File: config.mk
export PLATFORM = ihp-sg13g2
export DESIGN_NAME = muldiv_sequencer
export DESIGN_NICKNAME = d
export VERILOG_FILES = /design/src/rtl/muldiv_pkg.sv /design/src/rtl/muldiv_sequencer.sv
export SDC_FILE = /design/constraint.sdc
export NUM_CORES = 1
export LEC_CHECK = 0
export BUFFER_PORTS_ARGS = -buffer_cell sg13g2_buf_2
export CAP_MARGIN = 20
export CELL_PAD_IN_SITES_DETAIL_PLACEMENT = 0
export CELL_PAD_IN_SITES_GLOBAL_PLACEMENT = 1
export CORE_MARGIN = 22
export CORE_UTILIZATION = 44
export CTS_CLUSTER_DIAMETER = 60
export CTS_CLUSTER_SIZE = 7
export DETAILED_ROUTE_END_ITERATION = 8
export GPL_TIMING_DRIVEN = 0
export PLACE_DENSITY_LB_ADDON = 0.1
export SYNTH_ARGS = -nofsm -noshare
export SYNTH_HDL_FRONTEND = slang
export SYNTH_SLANG_ARGS = --single-unit
File: constraint.sdc
create_clock -name clk -period 1.8 [get_ports clk]
set_input_delay 0.09 -clock clk [delete_from_list [all_inputs] [get_ports clk]]
set_output_delay 0.09 -clock clk [all_outputs]
set_load 0.05 [all_outputs]
File: src/rtl/muldiv_pkg.sv
// muldiv_pkg: shared ALU control codes, op encodings and sequencer states
package muldiv_pkg;
    localparam logic [3:0] ALU_AND = 4'b0000;
    localparam logic [3:0] ALU_OR  = 4'b0001;
    localparam logic [3:0] ALU_ADD = 4'b0010;
    localparam logic [3:0] ALU_SUB = 4'b0110;
    localparam logic [3:0] ALU_SLT = 4'b0111;
    localparam logic [3:0] ALU_NOR = 4'b1100;
    localparam logic [1:0] OP_MULTU = 2'b00;
    localparam logic [1:0] OP_DIVU  = 2'b01;
    localparam logic [1:0] OP_MULT  = 2'b10;
    localparam logic [1:0] OP_DIV   = 2'b11;
    typedef enum logic [1:0] {IDLE, RUN, FIX, DONE} state_e;
endpackage

File: src/rtl/muldiv_sequencer.sv
// muldiv_sequencer: iterative MULTU/DIVU over the shared ALU; signed MULT/DIV when MULDIV_SIGNED_EN is defined
module muldiv_sequencer
    import muldiv_pkg::*;
#(
    parameter int W    = 32,
    parameter int ITER = 32
) (
    input  logic         clk,
    input  logic         rst_n,
    input  logic         start,
    input  logic [1:0]   op,
    input  logic         flush,
    input  logic [W-1:0] opa,
    input  logic [W-1:0] opb,
    output logic [W-1:0] alu_in1,
    output logic [W-1:0] alu_in2,
    output logic [3:0]   alu_ctrl,
    input  logic [W-1:0] alu_result,
    output logic         alu_own,
    output logic         busy,
    output logic         done,
    output logic         div_zero,
    output logic [W-1:0] hi,
    output logic [W-1:0] lo
);
    localparam int CW = $clog2(ITER);

    state_e        state_q, state_d;
    logic [CW-1:0] cnt_q, cnt_d;
    logic          div_q, div_d, sa_q, sa_d, sb_q, sb_d, dz_q, dz_d;
    logic [W-1:0]  a_q, a_d, ph_q, ph_d, pl_q, pl_d, hi_q, hi_d, lo_q, lo_d;
    logic          is_div_in, div0_in, sa_in, sb_in, last, carry, ge;
    logic [W-1:0]  abs_a, abs_b, rs;

`ifdef MULDIV_SIGNED_EN
    assign sa_in = op[1] & opa[W-1];
    assign sb_in = op[1] & opb[W-1];
`else
    assign sa_in = 1'b0;
    assign sb_in = 1'b0;
`endif

    assign is_div_in = (op == OP_DIVU) || (op == OP_DIV);
    assign div0_in   = is_div_in && (opb == '0);
    assign abs_a     = sa_in ? -opa : opa;
    assign abs_b     = sb_in ? -opb : opb;
    assign last      = cnt_q == CW'(ITER - 1);
    assign rs        = {ph_q[W-2:0], pl_q[W-1]};
    assign carry     = alu_result < ph_q;
    assign ge        = ph_q[W-1] | (rs >= a_q);

    // state register
    always_ff @(posedge clk or negedge rst_n) begin
        if (!rst_n) state_q <= IDLE;
        else        state_q <= state_d;
    end

    // next-state logic; flush overrides everything including a same-cycle start
    always_comb begin
        state_d = state_q;
        if (flush) state_d = IDLE;
        else unique case (state_q)
            IDLE: if (start) state_d = div0_in ? DONE : RUN;
            RUN:  if (last) state_d = FIX;
            FIX:  state_d = DONE;
            DONE: state_d = IDLE;
        endcase
    end

    // outputs; ALU lines are zeroed whenever the sequencer does not own the ALU
    always_comb begin
        alu_own  = state_q == RUN;
        busy     = state_q != IDLE;
        done     = state_q == DONE;
        alu_in1  = alu_own ? (div_q ? rs : ph_q) : '0;
        alu_in2  = alu_own ? ((div_q || pl_q[0]) ? a_q : '0) : '0;
        alu_ctrl = alu_own ? (div_q ? ALU_SUB : ALU_ADD) : ALU_AND;
        div_zero = dz_q;
        hi       = hi_q;
        lo       = lo_q;
    end

    // datapath next values: operand latch, shift-add / restoring step, result load
    always_comb begin
        cnt_d = cnt_q;
        div_d = div_q;
        sa_d  = sa_q;
        sb_d  = sb_q;
        dz_d  = dz_q;
        a_d   = a_q;
        ph_d  = ph_q;
        pl_d  = pl_q;
        hi_d  = hi_q;
        lo_d  = lo_q;
        unique case (state_q)
            IDLE: if (start && !flush) begin
                cnt_d = '0;
                div_d = is_div_in;
                sa_d  = sa_in;
                sb_d  = sb_in;
                a_d   = is_div_in ? abs_b : abs_a;
                pl_d  = is_div_in ? abs_a : abs_b;
                ph_d  = '0;
                if (div0_in) begin
                    hi_d = opa;
                    lo_d = '1;
                    dz_d = 1'b1;
                end
            end
            RUN: begin
                cnt_d = cnt_q + CW'(1);
                ph_d  = div_q ? (ge ? alu_result : rs) : {carry, alu_result[W-1:1]};
                pl_d  = div_q ? {pl_q[W-2:0], ge} : {alu_result[0], pl_q[W-1:1]};
            end
            FIX: if (!flush) begin
                if (div_q) begin
                    hi_d = sa_q ? -ph_q : ph_q;
                    lo_d = (sa_q ^ sb_q) ? -pl_q : pl_q;
                end else begin
                    {hi_d, lo_d} = (sa_q ^ sb_q) ? -{ph_q, pl_q} : {ph_q, pl_q};
                end
            end
            DONE: dz_d = 1'b0;
        endcase
        if (flush) dz_d = 1'b0;
    end

    // datapath registers
    always_ff @(posedge clk or negedge rst_n) begin
        if (!rst_n) begin
            cnt_q <= '0;
            div_q <= 1'b0;
            sa_q  <= 1'b0;
            sb_q  <= 1'b0;
            dz_q  <= 1'b0;
            a_q   <= '0;
            ph_q  <= '0;
            pl_q  <= '0;
            hi_q  <= '0;
            lo_q  <= '0;
        end else begin
            cnt_q <= cnt_d;
            div_q <= div_d;
            sa_q  <= sa_d;
            sb_q  <= sb_d;
            dz_q  <= dz_d;
            a_q   <= a_d;
            ph_q  <= ph_d;
            pl_q  <= pl_d;
            hi_q  <= hi_d;
            lo_q  <= lo_d;
        end
    end
endmodule

Word level (Yosys, flattened, before mapping)
Index checks and enable logic that the tools add are counted.
Widths: inputs -> output; s select.
Word-level totals
  register bits after elaboration: 169
  bits of input ports: 102
  output and inout bits: 136
  word-level logic and storage cells: 76
Operators by class
  $add $sub $neg: 1
  magnitude comparators: 2
  eq/ne operators: 13
  multiplexer cells: 34
  bitwise operators: 1
  reduce and logical (&&, ||, !) cells: 16
Operators with widths (number)
  $mux 32: 17
  $pmux 32 s2: 4
  $ge 32x32->1: 1
  $logic_not 32->1: 1
  $lt 32x32->1: 1
  $pmux 5 s2: 1
  $ne 3x3->1 const B: 3
  $mux 2: 4
  $pmux 2 s4: 1
  $eq 2x2->1 const B: 3
  $mux 3: 2
  $ne 2x2->1 const B: 3
  $reduce_and 2->1: 3
  $reduce_bool 2->1: 3
  $add 5x1->5 const B: 1
  $eq 5x5->1 const B: 1
  $mux 5: 1
  $eq 2x1->1 const B: 2
  $reduce_and 4->1: 1
  $mux 1: 3
  $ne 3x2->1 const B: 1
  $reduce_and 3->1: 1
  $reduce_bool 3->1: 1
  $logic_and 1x1->1: 2
  other kinds (5): 6

Depth between registers and ports, before layout
Gate-level depths: netlist of run 1.
  depth in word-level cells: 7
  mapped depth: 12
  gate-level depth less buffers: 8

Least setup slack after synthesis of run 1
Ideal clock, no wire load.
  path type: flip-flop to flip-flop
  from: reg ph_q[9]
  to: reg ph_q[31]
  library setup time: 0.124 ns
  arrival: 1.320 ns
  required time: 1.676 ns
  setup slack: 0.356 ns
  cell stages (with the launch flop): 11
  buffers on the path: 2
  clock period less this slack: 1.444 ns
  cells stage by stage: dfrbpq_1 > buf_8 > xnor2_1 > nand4_1 > a21oi_1 > nand4_1 > a21o_1 > a21o_1 > buf_8 > and4_2 > or4_1
On the way
  cells in the longest elaborated chain, start to end: 5
  elaborated cells between the ends (all ways): 6
  classes of those cells: 2 x order compare; 3 x mux; 1 x bitwise
RTL lines
  start: declaration: RTL line muldiv_sequencer.sv:31  | logic [W-1:0] a_q, a_d, ph_q, ph_d, pl_q, pl_d, hi_q, hi_d, lo_q, lo_d;
  start signal: assignment: RTL line muldiv_sequencer.sv:148  | ph_q <= ph_d;
  $ge 32x32->1: RTL line muldiv_sequencer.sv:50  | assign ge = ph_q[W-1] | (rs >= a_q);
  $or 1x1->1: RTL line muldiv_sequencer.sv:50
  $mux 32: RTL line muldiv_sequencer.sv:112  | ph_d = div_q ? (ge ? alu_result : rs) : {carry, alu_result[W-1:1]};
  $mux 32 (*): RTL line muldiv_sequencer.sv:112
  $pmux 32 s2 (*): RTL line muldiv_sequencer.sv:95  | unique case (state_q)
Every way passes the cells marked *; elsewhere a longest branch is shown, timed or not.
A chain may end at the register's enable or synchronous reset.

Final worst setup path of run 1
  from: reg ph_q[5]
  to: reg ph_q[1]
On the way
  cells in the longest elaborated chain, start to end: 5
RTL lines (RTL line)
  $ge 32x32->1: muldiv_sequencer.sv:50
  $or 1x1->1: muldiv_sequencer.sv:50
  $mux 32 (2 in series): muldiv_sequencer.sv:112
  $pmux 32 s2: muldiv_sequencer.sv:95
Every way passes these cells.

==> impl_metrics.tcl, run 1 <==
set metrics [dict create \
    outcome "complete, but fails checks" \
    violations "fanout limit" \
    finalClockSkew_ps 8.67 \
    critPathRequiredTime_ps 2050 \
    final_cells 2029 \
    grt_pass1_wl_um 98900 \
    grt_pass1_vias 12900 \
    cp_common_cell "buf_16" \
    antenna_found_initial 0 \
    synth_top_cell_by_area "dfrbpq_1" \
    clkSinkCount 169 \
    synth_seq_cells 169 \
    cp_max_fo 8 \
    synth_top_area_share_pct 40.2 \
    synth_area_per_cell_um2 13.9 \
    die_area_mm2 0.0678 \
    cts_root_buffer "buf_8" \
    cp_data_arrival_time_ps 2050 \
    critical_path_buf_inv_count 5 \
    r2r_slack_ps 2 \
    worst_pin_slew_ps 289 \
    dr.pass1.iters 5 \
    syn_area_mm2 0.0206 \
    drive_gt1_share_pct 22.7 \
    finalHoldViolCount 0 \
    path_class "flop to flop" \
    io_pins 238 \
    die-height_um 260 \
    area_growth_pct 36.0 \
    cap_viol_max_count 0 \
    final_antenna_net_count 0 \
    gp_congestion 0.596 \
    drt_iter0_drc 901 \
    leakage_nw 1360 \
    fin_ws_ps 1.90 \
    dieWidth_um 260 \
    place_ws_ps -646 \
    finalMaxSlewViolations 0 \
    antenna_cells 0 \
    ys_warn_count 1 \
    hold_class "input port to flop" \
    syn_inst 1488 \
    grtUsageTotal_pct 12.9 \
    grt_overflow_total 0 \
    placed_area_mm2 0.0238 \
    synth_area_leaders "dfrbpq_1 40%, a21oi_1 9.3%, o21ai_1 8.4%, nand2_1 5.1%, and2_1 4.6%" \
    cts_tree "built" \
    cts_made_buffers 49 \
    period_share_pct 99.9 \
    grt_max_degree 17 \
    coreArea_mm2 0.0465 \
    numPortBuffers 233 \
    cp_top_family "compound AO/OA/AOI/OAI gates" \
    tapCellCount 0 \
    ys_seq_area_share_pct 40.2 \
    dp.cells 1875 \
    cts_buffer_depth 3 \
    nNetsFinal 2124 \
    peakVddDrop_uv 15900 \
    drt-total-wl_um 68800 \
    clk_pin_slew_ps 30 \
    crit_path_start_kind "flop" \
    post-route-cell-area_mm2 0.0280 \
    num_rows 57 \
    crit_slowest_cell "dfrbpq_1" \
    power_density_mw_per_mm2 623 \
    endpoint_kind "flop" \
    drv_fanout 1 \
    vias 12800 \
    start_util_pct 44.3 \
    slew_headroom_pct 88.5 \
    wl_per_cell_um 33.9 \
    ys.flop_type "dfrbpq_1" \
    finalCriticalPeriod_ps 1800 \
    cts_htree_levels 5 \
    hpwl_um 55000 \
    ys_types 36 \
    crit_chain "buf_8, buf_16, nand2b_1, o21ai_1, a221oi_1, nor4_2, a21o_2, a21o_1, buf_8, buf_16, buf_16, nand4_1, nand3_1" \
    rsz0062_at_grt "true" \
    drc_errors 0 \
    max_freq_mhz 556 \
    clk_latency_ps 380 \
    slowest_delay_ps 180 \
    setup_viol 0 \
    avgViaCountPerCell 6.30 \
]
repair_timing:
item,4_1_cts,5_1_grt
gates resized for setup,128,89
hold buffers,77,0
pin swaps,14,57
endpoints found under the hold margin,89,0
endpoints found under the setup margin,123,114
setup buffers,4,22
power breakdown:
group	total (mW)	switching, mW	internal [mW]
clock network	4.04	1.39	2.65
logic	6.45	3.88	2.56
registers	6.98	0.464	6.52
per-layer routing:
metal | track usage, % | vias up | wire (um)
Metal5 | 0 | - | 53
Metal4 | 0.198 | 8 | 2880
Metal3 | 22.4 | 383 | 33200
Metal2 | 29.9 | 6126 | 32700
Metal1 | - | 6270 | -
cell type report:
cell class              count  area, um^2
flip-flops and latches    169        8290
clock buffers              49        1500
repair buffers            489        5630
clock inverters             9        49.0
inverters                  69         388
multi-input cells        1098       10600
plain buffers             144        1590
fillers                  2625       18500
tie cells                   2        14.5
per-stage QoR:
stage          hold WS [ps]  utilization (%)  TNS, ps  power, mW
6_report               16.9             60.2        0       17.5
5_1_grt                6.90             60.2     -407       18.1
4_1_cts               0.286             58.5    -50.1       17.1
3_5_place_dp            286             51.2   -39910       12.7
3_3_place_gp            277             48.9  -114050       12.4
2_1_floorplan           149                -        0       10.7
synthesized netlist by cell type (3+ instances only):
cell        n
nor2b_1    26
mux2_1     41
a221oi_1   11
nor2_1     68
o21ai_1   191
inv_1      67
buf_1      81
buf_4      20
nand4_1    41
nand2b_1   99
and3_1      3
a21o_1      4
a22oi_1    36
and2_1    104
buf_2      36
nand3_1    39
dfrbpq_1  169
a21oi_1   212
nor3_1     22
buf_8      14
xnor2_1    18
nand2_1   146
nor4_1     14
xor2_1     11
cells by family (layout without fill, tap and decap cells):
family | count (synthesis) | after routing | synth area share, %
flops | 169 | 169 | 40.2
xor+xnor | 29 | 29 | 2.04
compound gates | 455 | 455 | 20.7
buf+inv | 220 | 760 | 9.30
simple gates | 573 | 573 | 24.1
other cells | 1 | 2 | 0.0352
mux | 41 | 41 | 3.61
path summary, 6_finish.rpt:
path                          from  endpoint  depth (start not counted)
max                        ph_q[5]   ph_q[1]                         13
min reg2reg                 lo[27]    lo[27]                          2
max reg2reg                ph_q[5]   ph_q[1]                         13
min in group asynchronous    rst_n  ph_q[29]                          2
max in group asynchronous    rst_n   a_q[14]                          5
min                        opb[11]   a_q[11]                          4
registers in the layout, indices dropped and copies added (netlist names):
| signal | count |
|---|---|
| pl_q | 32 |
| div_q | 1 |
| lo | 32 |
| a_q | 32 |
| state_q | 2 |
| cnt_q | 5 |
| div_zero | 1 |
| ph_q | 32 |
| hi | 32 |
worst reg2reg max path, stage by stage (launching register included):
cell and delay, ps:
dfrbpq_1 180, buf_8 80, buf_16 70, nand2b_1 90, o21ai_1 140, a221oi_1 150
nor4_2 180, a21o_2 180, a21o_1 130, buf_8 110, buf_16 80, buf_16 70
nand4_1 130, nand3_1 90
cells in the final DEF, fill, tap and decap left out, drive strengths merged, types with 3 or more instances in the layout:
cell type | synthesis | final
mux2 | 41 | 41
nand2 | 147 | 147
inv | 69 | 78
a22oi | 36 | 36
a221oi | 11 | 11
nor4 | 15 | 15
nand2b | 99 | 99
o21ai | 191 | 191
nand4 | 41 | 41
nand3 | 39 | 39
nor2b | 26 | 26
xnor2 | 18 | 18
dlygate4sd3 | 0 | 77
a21oi | 213 | 213
nor3 | 24 | 24
dfrbpq | 169 | 169
and2 | 104 | 104
buf | 151 | 605
and3 | 3 | 3
xor2 | 11 | 11
nor2 | 68 | 68
a21o | 4 | 4
Note: power is estimated with default switching activity, not from simulation.
==> inputs of run 2 (changes only) <==
--- a/config.mk
+++ b/config.mk
@@ -7,15 +7,13 @@
 export LEC_CHECK = 0
 export BUFFER_PORTS_ARGS = -buffer_cell sg13g2_buf_2
 export CAP_MARGIN = 20
-export CELL_PAD_IN_SITES_DETAIL_PLACEMENT = 0
-export CELL_PAD_IN_SITES_GLOBAL_PLACEMENT = 1
 export CORE_MARGIN = 22
-export CORE_UTILIZATION = 44
+export CORE_UTILIZATION = 50
 export CTS_CLUSTER_DIAMETER = 60
 export CTS_CLUSTER_SIZE = 7
 export DETAILED_ROUTE_END_ITERATION = 8
 export GPL_TIMING_DRIVEN = 0
-export PLACE_DENSITY_LB_ADDON = 0.1
+export PLACE_DENSITY = 0.73
 export SYNTH_ARGS = -nofsm -noshare
 export SYNTH_HDL_FRONTEND = slang
 export SYNTH_SLANG_ARGS = --single-unit
==> run 2 against run 1 <==
The flow finishes with violations (fanout limit, setup timing); non-clock buffer count increased by 18; sequential share of layout area decreased by 0.11 points; core utilization increased by 9.0 points; power decreased by 0.15%; setup slack got worse by 21 ps; wire length decreased by 2.4%; sequential cell count unchanged; worst hold slack got worse by 1.4 ps; first-iteration DRC count increased by 17%; sequential power about the same; fmax decreased by 1.1%; final cell count increased by 0.89%; highest routed layer unchanged.
==> impl_metrics.tcl, run 2 (same netlist as run 1, synthesis figures left out) <==
set metrics [dict create \
    final_cells 2047 \
    antenna_cells 0 \
    p_clk_share_pct 22.8 \
    max_freq_mhz 550 \
    power.internal_mw 11.8 \
    cts_htree_levels 5 \
    clk_pin_slew_ps 30 \
    start_util_pct 50.8 \
    cap_viol_max_count 0 \
    place_ws_ps -580 \
    hpwl_um 52500 \
    dieWidth_um 247 \
    dr.pass1.iters 6 \
    grt_pass1_vias 13000 \
    cp-startpoint "ph_q[25]" \
    p_switching_mw 5.69 \
    power_density_mw_per_mm2 621 \
    r2r_slack_ps -20 \
    cts_root_buffer "buf_8" \
    cp_data_arrival_time_ps 2060 \
    grtUsageTotal_pct 13.9 \
    layout_common_cells "271 x buf_2, 202 x a21oi_1, 194 x buf_1, 191 x o21ai_1, 167 x dfrbpq_1" \
    slowest_delay_ps 200 \
    reg2reg_to "ph_q[10]" \
    gp_congestion 0.603 \
    utilization_pct 69.3 \
    hold-path-cell-count 4 \
    violations "fanout limit, setup timing" \
    cp_num_cells 14 \
    clk_latency_ps 390 \
    numPortBuffers 233 \
    peakVddDrop_uv 9790 \
    final.setup.tns_ps -32.1 \
    period_share_pct 101 \
    endpoint_kind "flop" \
    cp_top_family "compound AO/OA/AOI/OAI gates" \
    fin_ws_ps -18.9 \
    crit_path_start_kind "flop" \
    cts_tree "built" \
    finalClockSkew_ps 18.9 \
    cts_made_buffers 49 \
    setup_viol 3 \
    finalMaxSlewViolations 0 \
    avgViaCountPerCell 6.51 \
    critPathRequiredTime_ps 2050 \
    die_area_mm2 0.0610 \
    crit_chain "buf_8, buf_4, nor2b_2, nor4_2, a221oi_1, o21ai_1, o21ai_1, nand2_2, buf_4, buf_1, buf_4, buf_4, o21ai_1, nand3_1" \
    layout_commonest_cell "buf_2" \
    p_sw_share_pct 32.6 \
    slew_headroom_pct 87.1 \
    drive_gt1_share_pct 22.2 \
    tapCellCount 0 \
    area_growth_pct 36.3 \
    comb_power_share_pct 37.3 \
    die-height_um 247 \
    seq_area_mm2 0.00828 \
    grt_pass1_wl_um 97200 \
    grt_overflow_total 0 \
    wl_per_cell_um 32.8 \
    nNetsFinal 2142 \
    rsz0062_at_grt "true" \
    seq_power_share_pct 39.9 \
    drt_iter0_drc 1057 \
    r2r_cells 14 \
    antenna_found_initial 0 \
    finalCriticalPeriod_ps 1820 \
    drv_fanout 1 \
    leakage_nw 1010 \
    coreArea_mm2 0.0406 \
    critical_path_buf_inv_count 6 \
    vias 13300 \
    num_rows 53 \
    finalHoldViolCount 0 \
    multi_input_area_mm2 0.0105 \
    grt_max_degree 17 \
    power.total_mw 17.4 \
    r2r_start "ph_q[25]" \
    cp_max_fo 8 \
    crit_slowest_cell "o21ai_1" \
    final_antenna_net_count 0 \
    worst_pin_slew_ps 322 \
    dp.cells 1877 \
    drc_errors 0 \
    clkSinkCount 169 \
    n_fill_cell 1996 \
    cts_buffer_depth 3 \
    hold_class "input port to flop" \
    outcome "complete, but fails checks" \
    path_class "flop to flop" \
    drt-total-wl_um 67100 \
    io_pins 238 \
    crit_end "ph_q[10]" \
    cp_common_cell "buf_4" \
]
-- run 2: changes by cell type in the layout (fill, tap and decap cells not counted), moves of 6 or more --
| cell | delta |
|---|---|
| dlygate4sd3_1 | +7 |
| buf_2 | -6 |
| buf_16 | -6 |
| buf_8 | +8 |
| buf_1 | +11 |
-- run 2: power by group through the flow --
stage	clock network (mW)	registers (mW)	logic [mW]
after global routing	4.14	7.03	6.88
after global placement	0	6.98	5.32
after floorplan	0	7.73	2.97
after CTS	3.97	6.94	6.07
final	3.98	6.96	6.52
after detailed placement	0	6.97	5.65
-- run 2: metal layers --
layer | vias up | routed length, um | global-route usage, %
Metal2 | 6260 | 30600 | 32.6
Metal4 | 24 | 4840 | 0.683
Metal1 | 6323 | - | -
Metal3 | 722 | 31500 | 23.5
Metal5 | - | 158 | 0
-- run 2: what timing repair did --
action,4_1_cts,5_1_grt
setup buffers,8,22
hold endpoints to repair,90,4
pin swaps,9,43
endpoints found under the setup margin,122,104
resized for setup,131,69
hold buffers,80,4
-- run 2: worst reg2reg max path: cells and delay by family (launching register included) --
| kind | cells | stage delay [ps] |
|---|---|---|
| compound gates | 4 | 580 |
| simple gates | 4 | 390 |
| flops | 1 | 190 |
| buf+inv | 6 | 530 |
-- run 2: area by class of cell --
cell class              count  area share, %
multi-input cells        1098           37.5
flip-flops and latches    169           29.5
repair buffers            502           20.4
plain buffers             149           5.74
clock buffers              49           5.35
inverters                  69           1.38
clock inverters             9          0.174
tie cells                   2         0.0516
-- run 2: metrics by stage --
stage	hold slack (ps)	instance area (um^2)
after floorplan	149	20600
after global placement	277	22700
after detailed placement	279	23900
after CTS	2.15	27300
after global routing	0.567	28100
final	15.5	28100
-- run 2: how the worst min path moves through the flow --
stage / slack, ps / from / to
2_1_floorplan: 150 / flush / div_zero
3_3_place_gp: 280 / flush / div_zero
3_5_place_dp: 280 / flush / state_q[0]
4_1_cts: 2 / opb[30] / a_q[30]
5_1_grt: 0.6 / opb[4] / a_q[4]
6_report: 20 / opb[0] / a_q[0]
==> inputs of run 3 (changes only) <==
--- a/config.mk
+++ b/config.mk
@@ -14,6 +14,7 @@
 export DETAILED_ROUTE_END_ITERATION = 8
 export GPL_TIMING_DRIVEN = 0
 export PLACE_DENSITY = 0.73
+export SKIP_CTS_REPAIR_TIMING = 1
 export SYNTH_ARGS = -nofsm -noshare
 export SYNTH_HDL_FRONTEND = slang
 export SYNTH_SLANG_ARGS = --single-unit
==> run 3 against run 2 <==
The run ends with fanout limit unresolved; cell area is 1.2% higher; largest power group unchanged; die area unchanged; clock skew shrank 9.1 ps; fmax rose by 3.2%; worst hold slack improved by 20 ps; setup slack better by 57 ps; largest cell class unchanged.
==> impl_metrics.tcl, run 3 (same netlist as run 1, synthesis figures left out) <==
set metrics [dict create \
    outcome "complete, but fails checks" \
    violations "fanout limit" \
    leakage_nw 995 \
    grt_max_degree 17 \
    utilization_pct 70.1 \
    max_freq_mhz 568 \
    drt-total-wl_um 67200 \
    cp_data_arrival_time_ps 2010 \
    cts_htree_levels 5 \
    finalHoldViolCount 0 \
    grt_overflow_total 0 \
    start_util_pct 50.8 \
    crit_chain "buf_2, buf_4, nand2b_1, nand4_1, nor3_2, o21ai_1, a21o_2, a21o_1, buf_8, buf_16, buf_16, nand4_1, nand3_1" \
    io_pins 238 \
    finalCriticalPeriod_ps 1760 \
    r2r_slack_ps 40 \
    grt_pass1_wl_um 94100 \
    setup_viol 0 \
    layout_commonest_cell "buf_2" \
    r2r_cells 13 \
    drv_fanout 1 \
    power_density_mw_per_mm2 618 \
    reg2reg_to "ph_q[10]" \
    cts_tree "built" \
    drt_iter0_drc 1046 \
    clk_pin_slew_ps 30 \
    fin_hold_ws_ps 35.9 \
    final_antenna_net_count 0 \
    antenna_cells 0 \
    worst_pin_slew_ps 311 \
    critPathRequiredTime_ps 2040 \
    slowest_delay_ps 210 \
    cts_made_buffers 49 \
    clkSinkCount 169 \
    crit_path_start_kind "flop" \
    hpwl_um 52500 \
    finalClockSkew_ps 9.83 \
    dieWidth_um 247 \
    n_fill_cell 1969 \
    cts_root_buffer "buf_8" \
    finalMaxSlewViolations 0 \
    layout_common_cells "268 x buf_2, 199 x a21oi_1, 191 x o21ai_1, 190 x buf_1, 165 x dfrbpq_1" \
    dr.pass1.iters 5 \
    cap_viol_max_count 0 \
    wirelength_metal2_um 30900 \
    endpoint_kind "flop" \
    min-delay-start "start" \
    cp_max_fo 8 \
    slew_headroom_pct 87.6 \
    cp-startpoint "ph_q[22]" \
    drive_gt1_share_pct 22.8 \
    clk_latency_ps 380 \
    die_area_mm2 0.0610 \
    grt_pass1_vias 12600 \
    area_growth_pct 37.9 \
    num_rows 53 \
    grtUsageTotal_pct 13.6 \
    avgViaCountPerCell 6.47 \
    rsz0062_at_grt "true" \
    crit_slowest_cell "nand4_1" \
    r2r_start "ph_q[22]" \
    peakVddDrop_uv 11800 \
    multi_input_area_mm2 0.0106 \
    drc_errors 0 \
    metal4WireLength_um 4580 \
    route.metal3.wl_um 31500 \
    seq_area_mm2 0.00829 \
    cts_buffer_depth 3 \
    die-height_um 247 \
    final_cells 2057 \
    period_share_pct 97.9 \
    dp.cells 1877 \
    nNetsFinal 2152 \
    coreArea_mm2 0.0406 \
    vias 13300 \
    holdPathEnd "state_q[1]" \
    hold_class "input port to flop" \
    antenna_found_initial 0 \
    wl_per_cell_um 32.7 \
    gp_congestion 0.603 \
    numPortBuffers 233 \
    tapCellCount 0 \
    path_class "flop to flop" \
    hold-path-cell-count 5 \
]
[run 3: stage by stage]
step	cell area, um^2	power [mW]	TNS [ps]	setup WS (ps)
2_1_floorplan	20600	10.7	0	356
3_3_place_gp	22700	12.3	-111720	-755
3_5_place_dp	23900	12.6	-31990	-580
4_1_cts	25400	16.6	-38670	-784
5_1_grt	28400	18.2	-387	-34.2
6_report	28400	17.6	0	37.9
[run 3: how the worst max path moves through the flow]
stage,end,slack (ps),depth (start not counted)
finish,ph_q[10],40,13
global route,alu_in1[18],-30,9
CTS,alu_ctrl[2],-780,14
detailed placement,hi[31],-580,15
global placement,lo[10],-760,1
floorplan,ph_q[31],360,10
[run 3: critical path, delay by kind of cell (launching register included)]
family,cells,cell delay [ps]
AOI/OAI and AO/OA,3,390
buffers and inverters,5,470
DFF,1,170
and+or+nand+nor,5,610
[run 3: report_power, final]
part	switching [mW]	internal, mW	total (mW)
sequential	0.445	6.52	6.96
clock	1.32	2.65	3.97
combinational	3.94	2.71	6.65
[run 3: cell type report]
| class | instances | area share, % |
|---|---|---|
| clock buffer | 49 | 5.29 |
| buffer | 148 | 5.86 |
| sequential | 169 | 29.1 |
| tie | 2 | 0.0510 |
| multi-input combinational | 1098 | 37.2 |
| inverter | 69 | 1.37 |
| timing repair buffer | 513 | 21.0 |
| clock inverter | 9 | 0.172 |
[run 3: metal layers]
| metal | part of all wire (%) | track usage [%] | vias to the layer above |
|---|---|---|---|
| Metal5 | 0.40 | 0.130 | - |
| Metal4 | 6.8 | 0.341 | 23 |
| Metal3 | 47 | 23.2 | 702 |
| Metal2 | 46 | 31.4 | 6234 |
| Metal1 | - | - | 6340 |
